===== config.mk =====
export PLATFORM = asap7
export DESIGN_NAME = memory_stage
export DESIGN_NICKNAME = d
export VERILOG_FILES = /design/src/rtl/memory_stage.sv
export SDC_FILE = /design/constraint.sdc
export NUM_CORES = 1
export LEC_CHECK = 0
export BUFFER_PORTS_ARGS = -buffer_cell BUFx2_ASAP7_75t_R
export CAP_MARGIN = 25
export CORE_MARGIN = 2.5
export CORE_UTILIZATION = 30
export CORNER = WC
export CTS_BUF_LIST = BUFx4_ASAP7_75t_R BUFx8_ASAP7_75t_R BUFx16f_ASAP7_75t_R
export CTS_CLUSTER_SIZE = 14
export DETAILED_ROUTE_END_ITERATION = 16
export GPL_ROUTABILITY_DRIVEN = 0
export GPL_TIMING_DRIVEN = 0
export PLACE_DENSITY_LB_ADDON = 0.25
export SETUP_SLACK_MARGIN = 30.0
export SLEW_MARGIN = 25
export SYNTH_ARGS = -nofsm -noshare
export SYNTH_HDL_FRONTEND = slang
export SYNTH_SLANG_ARGS = --single-unit

===== constraint.sdc =====
# times in ps, capacitances in fF
create_clock -name clk -period 2120 [get_ports clk]
set_clock_uncertainty 20 [all_clocks]
set_input_delay 106 -clock clk [delete_from_list [all_inputs] [get_ports clk]]
set_output_delay 106 -clock clk [all_outputs]
set_load 2 [all_outputs]

===== src/rtl/memory_stage.sv =====
// ============================================================================
// Module   : memory_stage
// Purpose  : Load/store stage between execute and writeback. Single-outstanding
//            valid/ready data bus, load alignment, misalign and bus-fault traps.
// Revision : 1.0 - initial release
// ============================================================================
`default_nettype none

module memory_stage (
    input  logic        clk,
    input  logic        reset,
    input  logic [31:0] pc_in,
    input  logic [31:0] next_pc_in,
    input  logic [31:0] alu_data_in,
    input  logic [31:0] rs2_data_in,
    input  logic [31:0] csr_data_in,
    input  logic        branch_taken_in,
    input  logic        load_in,
    input  logic        store_in,
    input  logic        load_signed_in,
    input  logic        bypass_memory_in,
    input  logic        csr_write_in,
    input  logic        mret_in,
    input  logic        wfi_in,
    input  logic [1:0]  load_store_size_in,
    input  logic [1:0]  write_select_in,
    input  logic [4:0]  rd_address_in,
    input  logic [11:0] csr_address_in,
    input  logic        valid_in,
    input  logic        exception_in,
    input  logic [3:0]  ecause_in,
    input  logic        stall,
    input  logic        invalidate,
    output logic        mem_stall_out,
    output logic        mem_req,
    output logic        mem_write,
    output logic [31:0] mem_addr,
    output logic [31:0] mem_wdata,
    output logic [3:0]  mem_wstrb,
    input  logic        mem_ready,
    input  logic        mem_rvalid,
    input  logic [31:0] mem_rdata,
    input  logic        mem_error,
    output logic [31:0] pc_out,
    output logic [31:0] next_pc_out,
    output logic [31:0] alu_data_out,
    output logic [31:0] load_data_out,
    output logic [31:0] csr_data_out,
    output logic        branch_taken_out,
    output logic        csr_write_out,
    output logic        mret_out,
    output logic        wfi_out,
    output logic        valid_out,
    output logic        exception_out,
    output logic [1:0]  write_select_out,
    output logic [4:0]  rd_address_out,
    output logic [11:0] csr_address_out,
    output logic [3:0]  ecause_out
);

    localparam logic [1:0] S_IDLE = 2'd0;
    localparam logic [1:0] S_REQ  = 2'd1;
    localparam logic [1:0] S_WAIT = 2'd2;
    localparam logic [1:0] S_DONE = 2'd3;

    localparam logic [1:0] SZ_BYTE = 2'b00;
    localparam logic [1:0] SZ_HALF = 2'b01;
    localparam logic [1:0] SZ_WORD = 2'b10;

    localparam logic [3:0] CAUSE_LD_MISALIGN = 4'd4;
    localparam logic [3:0] CAUSE_LD_FAULT    = 4'd5;
    localparam logic [3:0] CAUSE_ST_MISALIGN = 4'd6;
    localparam logic [3:0] CAUSE_ST_FAULT    = 4'd7;

    typedef struct packed {
        logic [31:0] pc;
        logic [31:0] next_pc;
        logic [31:0] alu_data;
        logic [31:0] load_data;
        logic [31:0] csr_data;
        logic        branch_taken;
        logic        csr_write;
        logic        mret;
        logic        wfi;
        logic        valid;
        logic        exception;
        logic [1:0]  write_select;
        logic [4:0]  rd_address;
        logic [11:0] csr_address;
        logic [3:0]  ecause;
    } wb_t;

    logic [1:0]  state_q, state_d;
    logic        kill_q, kill_d;
    logic [31:0] req_addr_q, req_addr_d;
    logic [31:0] req_wdata_q, req_wdata_d;
    logic [3:0]  req_wstrb_q, req_wstrb_d;
    logic        req_write_q, req_write_d;
    logic [1:0]  req_size_q, req_size_d;
    logic        req_signed_q, req_signed_d;
    logic [1:0]  req_off_q, req_off_d;
    logic [31:0] buf_data_q, buf_data_d;
    logic        buf_err_q, buf_err_d;
    wb_t         out_q, out_d;

    logic        w_aligned, w_mem_op, w_misalign, w_issue;
    logic [31:0] w_wdata, w_load_aligned, w_res_data;
    logic [3:0]  w_wstrb;
    logic        w_res_err;
    wb_t         w_pass, w_result;

    function automatic logic [31:0] align_load(input logic [31:0] data, input logic [1:0] off,
                                               input logic [1:0] size, input logic sgn);
        logic [7:0]  b;
        logic [15:0] h;
        b = data[{off, 3'b000} +: 8];
        h = off[1] ? data[31:16] : data[15:0];
        case (size)
            SZ_BYTE: align_load = {{24{sgn & b[7]}}, b};
            SZ_HALF: align_load = {{16{sgn & h[15]}}, h};
            default: align_load = data;
        endcase
    endfunction

    // Access decode and store lane steering from the execute/memory register
    always_comb begin
        case (load_store_size_in)
            SZ_HALF: w_aligned = ~alu_data_in[0];
            SZ_WORD: w_aligned = (alu_data_in[1:0] == 2'b00);
            default: w_aligned = 1'b1;
        endcase
        w_mem_op   = valid_in && (load_in || store_in) && !bypass_memory_in && !exception_in;
        w_misalign = w_mem_op && !w_aligned;
        w_issue    = (state_q == S_IDLE) && w_mem_op && w_aligned && !invalidate;
        case (load_store_size_in)
            SZ_BYTE: begin
                w_wdata = {4{rs2_data_in[7:0]}};
                w_wstrb = 4'b0001 << alu_data_in[1:0];
            end
            SZ_HALF: begin
                w_wdata = {2{rs2_data_in[15:0]}};
                w_wstrb = alu_data_in[1] ? 4'b1100 : 4'b0011;
            end
            default: begin
                w_wdata = rs2_data_in;
                w_wstrb = 4'b1111;
            end
        endcase
        if (!store_in) w_wstrb = 4'b0000;
    end

    always_comb begin
        w_pass              = '0;
        w_pass.pc           = pc_in;
        w_pass.next_pc      = next_pc_in;
        w_pass.alu_data     = alu_data_in;
        w_pass.csr_data     = csr_data_in;
        w_pass.branch_taken = branch_taken_in;
        w_pass.csr_write    = csr_write_in;
        w_pass.mret         = mret_in;
        w_pass.wfi          = wfi_in;
        w_pass.valid        = valid_in && !invalidate;
        w_pass.exception    = exception_in || w_misalign;
        w_pass.write_select = write_select_in;
        w_pass.rd_address   = rd_address_in;
        w_pass.csr_address  = csr_address_in;
        w_pass.ecause       = w_misalign ? (store_in ? CAUSE_ST_MISALIGN : CAUSE_LD_MISALIGN)
                                         : ecause_in;

        w_load_aligned = req_write_q ? 32'd0
                                     : align_load(mem_rdata, req_off_q, req_size_q, req_signed_q);
        w_res_data     = (state_q == S_DONE) ? buf_data_q : w_load_aligned;
        w_res_err      = (state_q == S_DONE) ? buf_err_q  : mem_error;

        w_result           = w_pass;
        w_result.valid     = w_pass.valid && !kill_q;
        w_result.load_data = w_res_data;
        if (w_res_err && !exception_in) begin
            w_result.exception = 1'b1;
            w_result.ecause    = req_write_q ? CAUSE_ST_FAULT : CAUSE_LD_FAULT;
        end
    end

    // FSM: state register
    always_ff @(posedge clk or posedge reset) begin
        if (reset) begin
            state_q <= S_IDLE;
            kill_q  <= 1'b0;
        end else begin
            state_q <= state_d;
            kill_q  <= kill_d;
        end
    end

    // FSM: next state
    always_comb begin
        state_d = state_q;
        kill_d  = kill_q;
        case (state_q)
            S_IDLE: if (w_issue) state_d = mem_ready ? S_WAIT : S_REQ;
            S_REQ: begin
                if (invalidate) kill_d = 1'b1;
                if (mem_ready) state_d = S_WAIT;
            end
            S_WAIT: begin
                if (invalidate) kill_d = 1'b1;
                if (mem_rvalid) state_d = stall ? S_DONE : S_IDLE;
            end
            default: begin
                if (invalidate) kill_d = 1'b1;
                if (!stall) state_d = S_IDLE;
            end
        endcase
        if (state_d == S_IDLE) kill_d = 1'b0;
    end

    // FSM: outputs; bus fields are zero whenever no request is presented
    always_comb begin
        mem_req       = w_issue || (state_q == S_REQ);
        mem_stall_out = w_issue || (state_q == S_REQ) || ((state_q == S_WAIT) && !mem_rvalid);
        mem_addr      = '0;
        mem_wdata     = '0;
        mem_wstrb     = '0;
        mem_write     = 1'b0;
        if (state_q == S_REQ) begin
            mem_addr  = req_addr_q;
            mem_wdata = req_wdata_q;
            mem_wstrb = req_wstrb_q;
            mem_write = req_write_q;
        end else if (w_issue) begin
            mem_addr  = {alu_data_in[31:2], 2'b00};
            mem_wdata = w_wdata;
            mem_wstrb = w_wstrb;
            mem_write = store_in;
        end
    end

    always_comb begin
        out_d        = out_q;
        buf_data_d   = buf_data_q;
        buf_err_d    = buf_err_q;
        req_addr_d   = req_addr_q;
        req_wdata_d  = req_wdata_q;
        req_wstrb_d  = req_wstrb_q;
        req_write_d  = req_write_q;
        req_size_d   = req_size_q;
        req_signed_d = req_signed_q;
        req_off_d    = req_off_q;
        case (state_q)
            S_IDLE: begin
                if (w_issue) begin
                    req_addr_d   = {alu_data_in[31:2], 2'b00};
                    req_wdata_d  = w_wdata;
                    req_wstrb_d  = w_wstrb;
                    req_write_d  = store_in;
                    req_size_d   = load_store_size_in;
                    req_signed_d = load_signed_in;
                    req_off_d    = alu_data_in[1:0];
                end else if (!stall) begin
                    out_d = w_pass;
                end
            end
            S_WAIT: begin
                if (mem_rvalid) begin
                    buf_data_d = w_load_aligned;
                    buf_err_d  = mem_error;
                    if (!stall) out_d = w_result;
                end
            end
            S_DONE: if (!stall) out_d = w_result;
            default: ;
        endcase
    end

    always_ff @(posedge clk or posedge reset) begin
        if (reset) begin
            out_q        <= '0;
            buf_data_q   <= '0;
            buf_err_q    <= 1'b0;
            req_addr_q   <= '0;
            req_wdata_q  <= '0;
            req_wstrb_q  <= '0;
            req_write_q  <= 1'b0;
            req_size_q   <= '0;
            req_signed_q <= 1'b0;
            req_off_q    <= '0;
        end else begin
            out_q        <= out_d;
            buf_data_q   <= buf_data_d;
            buf_err_q    <= buf_err_d;
            req_addr_q   <= req_addr_d;
            req_wdata_q  <= req_wdata_d;
            req_wstrb_q  <= req_wstrb_d;
            req_write_q  <= req_write_d;
            req_size_q   <= req_size_d;
            req_signed_q <= req_signed_d;
            req_off_q    <= req_off_d;
        end
    end

    assign pc_out           = out_q.pc;
    assign next_pc_out      = out_q.next_pc;
    assign alu_data_out     = out_q.alu_data;
    assign load_data_out    = out_q.load_data;
    assign csr_data_out     = out_q.csr_data;
    assign branch_taken_out = out_q.branch_taken;
    assign csr_write_out    = out_q.csr_write;
    assign mret_out         = out_q.mret;
    assign wfi_out          = out_q.wfi;
    assign valid_out        = out_q.valid;
    assign exception_out    = out_q.exception;
    assign write_select_out = out_q.write_select;
    assign rd_address_out   = out_q.rd_address;
    assign csr_address_out  = out_q.csr_address;
    assign ecause_out       = out_q.ecause;

endmodule

`default_nettype wire


==> metrics.yaml <==
drive_gt1_share_pct: 47.3
final_max_slew_viol_count: 0
run_status: "finished clean"
rsz0062_at_grt: "no"
clk-insertion-delay-late_ps: 139
ios: 494
cp.buffers_inverters: 4
ys_seq_area_share_pct: 48.4
clk_pin_slew_ps: 19
first_pass_iters: 4
fin_crit_ps: 785
hp-class: "input pin to flip-flop"
ys_seq_elements: 297
first_global_vias: 18500
pwr-share-clk_pct: 17.0
final_cell_mix: "BUFx2, DFFASRHQNx1, TIEHIx1"
timing.fmax_ghz: 1.27
cts-resized-gates: 0
syn_avg_cell_area_um2: 0.141
layout_commonest_cell: "BUFx2"
cts_num_sinks: 297
cts_root_buf: "BUFx8"
leakagePower_nw: 3390
port_buffers: 491
peakVddDrop_uv: 783
hold_viol: 0
gr-total-overflow: 0
placed_cells: 2705
max-clock-path-buffers: 3
wl_m4_um: 1050
cp-start-kind: "flip-flop"
critical_path.top_delay_family: "simple AND/OR/NAND/NOR gates"
setup_violations: 0
die_area_um2: 1080
p_seq_share_pct: 35.1
power_switching_mw: 0.231
syn_inst: 1648
drt_iter0_markers: 485
coreArea_um2: 764
path_class: "flip-flop to primary output"
finalCritPeriodShare_pct: 37.0
swShare_pct: 35.6
fin_cells: 2925
numCtsBuffers: 25
internal_power_mw: 0.414
die-width_um: 32.8
grt_first_pass_wirelength_um: 11800
cts_tree: "done"
wl_per_cell_um: 2.82
syn_area_um2: 232
drc_errors: 0
nNetsFinal: 2902
diodes: 0
routed_wl_um: 8260
max_cap_violations: 0
initial_core_util_pct: 30.4
worstPathMaxFanout: 10
cp_slowest_cell: "OR5x1"
ys_types: 37
required_ps: 1994
hpwlAfterDp_um: 6680
m2_length_um: 3010
tns_ps: 0
die_y_um: 32.8
grt_use_total_pct: 8.82
tightest_slew_ps: 174
maxSlewHeadroom_pct: 45.6
area_growth_pct: 35.3
viasPerCell: 6.89
num_rows: 102
h-tree-depth: 1
wl_m3_um: 3710
synth_warnings: 1
path_cells: "BUFx3 -> NAND2x1 -> OR5x1 -> OR3x1 -> BUFx3 -> BUFx3 -> OR3x1 -> OAI21x1 -> BUFx2"
p_comb_share_pct: 47.9
path_common_cell: "BUFx3"
drt.antenna.violating_nets: 0
dr_total_vias: 20200
end_kind: "primary output"
powerDensity_nw_per_um2: 2060
critPathMaxStageDelay_ps: 97
grt_max_degree: 31
worstPathArrival_ps: 659
==> worst paths after layout <==
| path | endpoint | slack, ps | depth (start not counted) | startpoint |
|---|---|---|---|---|
| setup / recovery | mem_wdata[30] | 1335 | 9 | state_q[1]$_DFF_PP0_ |
| hold / removal | ecause_out[3]$_DFFE_PP0P_ | 8 | 3 | ecause_in[3] |
| setup reg to reg | next_pc_out[29]$_DFFE_PP0P_ | 1515 | 8 | state_q[0]$_DFF_PP0_ |
| hold reg to reg | buf_data_q[11]$_DFFE_PP0P_ | 60 | 1 | buf_data_q[11]$_DFFE_PP0P_ |
| max in group asynchronous | req_wdata_q[30]$_DFFE_PP0P_ | 1743 | 10 | reset |
| min in group asynchronous | csr_data_out[22]$_DFFE_PP0P_ | 16 | 4 | reset |
==> cell families (layout without fill, tap and decap cells) <==
kind of cell	Yosys count	after routing	share of synthesized area, %
other	2	299	0.0376
and+or+nand+nor	279	279	11.0
DFF	297	297	48.4
buffers and inverters	448	1172	11.9
AOI/OAI and AO/OA	622	622	28.6
==> registers in the layout (all words and copies together) (netlist names), 5 cells and up <==
register and flops:
buf_data_q 32, load_data_out 32, alu_data_out 32, pc_out 32, csr_data_out 32, req_wdata_q 32
next_pc_out 32, csr_address_out 12, rd_address_out 5, req_addr_q 30
==> layout make-up <==
cell class | instances | area (µm²)
flip-flops and latches | 297 | 113
fillers | 3946 | 450
multi-input cells | 901 | 92.0
well taps | 256 | 7.46
tie cells | 299 | 13.1
clock buffers | 27 | 7.93
clock inverters | 1 | 0.117
plain buffers | 173 | 15.7
inverters | 275 | 12.1
repair buffers | 696 | 53.5
==> power groups by stage <==
| stage | Sequential, mW | Combinational (mW) | Clock [mW] |
|---|---|---|---|
| floorplan | 0.230 | 0.221 | 0 |
| global placement | 0.234 | 0.304 | 0 |
| detailed placement | 0.230 | 0.307 | 0 |
| CTS | 0.228 | 0.314 | 0.112 |
| global route | 0.230 | 0.328 | 0.117 |
| finish | 0.228 | 0.311 | 0.110 |
==> routing by layer <==
layer  part of all wire, %  global-route usage [%]  vias to the layer above
M1                       -                       -                     7209
M2                      36                    19.1                    11200
M3                      45                    17.1                     1438
M4                      13                    4.17                      359
M5                     6.0                    2.97                        6
M6                       0                       0                        0
M7                       0                       0                        -
==> worst reg2reg max path: stages, from the launching register on <==
cell and delay [ps]:
DFFASRHQNx1 111, INVx1 54, NAND2x1 97, OA31x2 86, BUFx6f 43, BUFx12f 43
BUFx12f 48, AO21x1 32, OA21x2 32
==> metrics by stage <==
stage	setup WS, ps	hold WS (ps)	util, %	area (µm²)	power (mW)
floorplan	546	57.8	-	245	0.451
global placement	34.2	60.3	37.8	289	0.537
detailed placement	1425	60.5	38.3	292	0.538
CTS	1326	0.0267	41.1	314	0.654
global route	1308	0.0150	41.1	314	0.675
finish	1335	8.21	41.1	314	0.649
==> Yosys cell counts <==
cell	number	area, µm²
AO31x2	7	1.63
BUFx4f	1	0.117
AOI22x1	9	1.31
OAI22x1	38	5.54
AO211x2	2	0.467
OA31x2	1	0.219
BUFx6f	5	0.729
AND3x2	1	0.102
OAI21x1	32	3.73
DFFASRHQNx1	297	113
AND2x4	1	0.146
OR4x1	11	1.12
OR3x1	42	3.67
BUFx3	15	1.31
NAND2x2	1	0.146
AND5x1	1	0.117
AND3x1	4	0.350
OR5x1	1	0.117
NAND2x1	64	5.60
INVx1	275	12.0
AOI21x1	29	3.38
TIEHIx1	1	0.0437
OR2x2	55	4.81
AO22x1	8	1.05
BUFx2	139	10.1
OA21x2	239	24.4
AND4x1	48	4.90
TIELOx1	1	0.0437
AND2x2	35	3.06
AO32x1	39	4.55
AO21x1	188	16.4
NOR3x1	1	0.160
OA211x2	21	2.45
OA22x2	1	0.146
BUFx12f	13	3.41
NOR2x1	14	1.22
AO221x1	8	1.17
==> repair_timing <==
item	CTS	global route
hold buffers	191	1
setup buffers	0	0
hold endpoints to repair	197	1
Note: power is estimated with default switching activity, not from simulation.
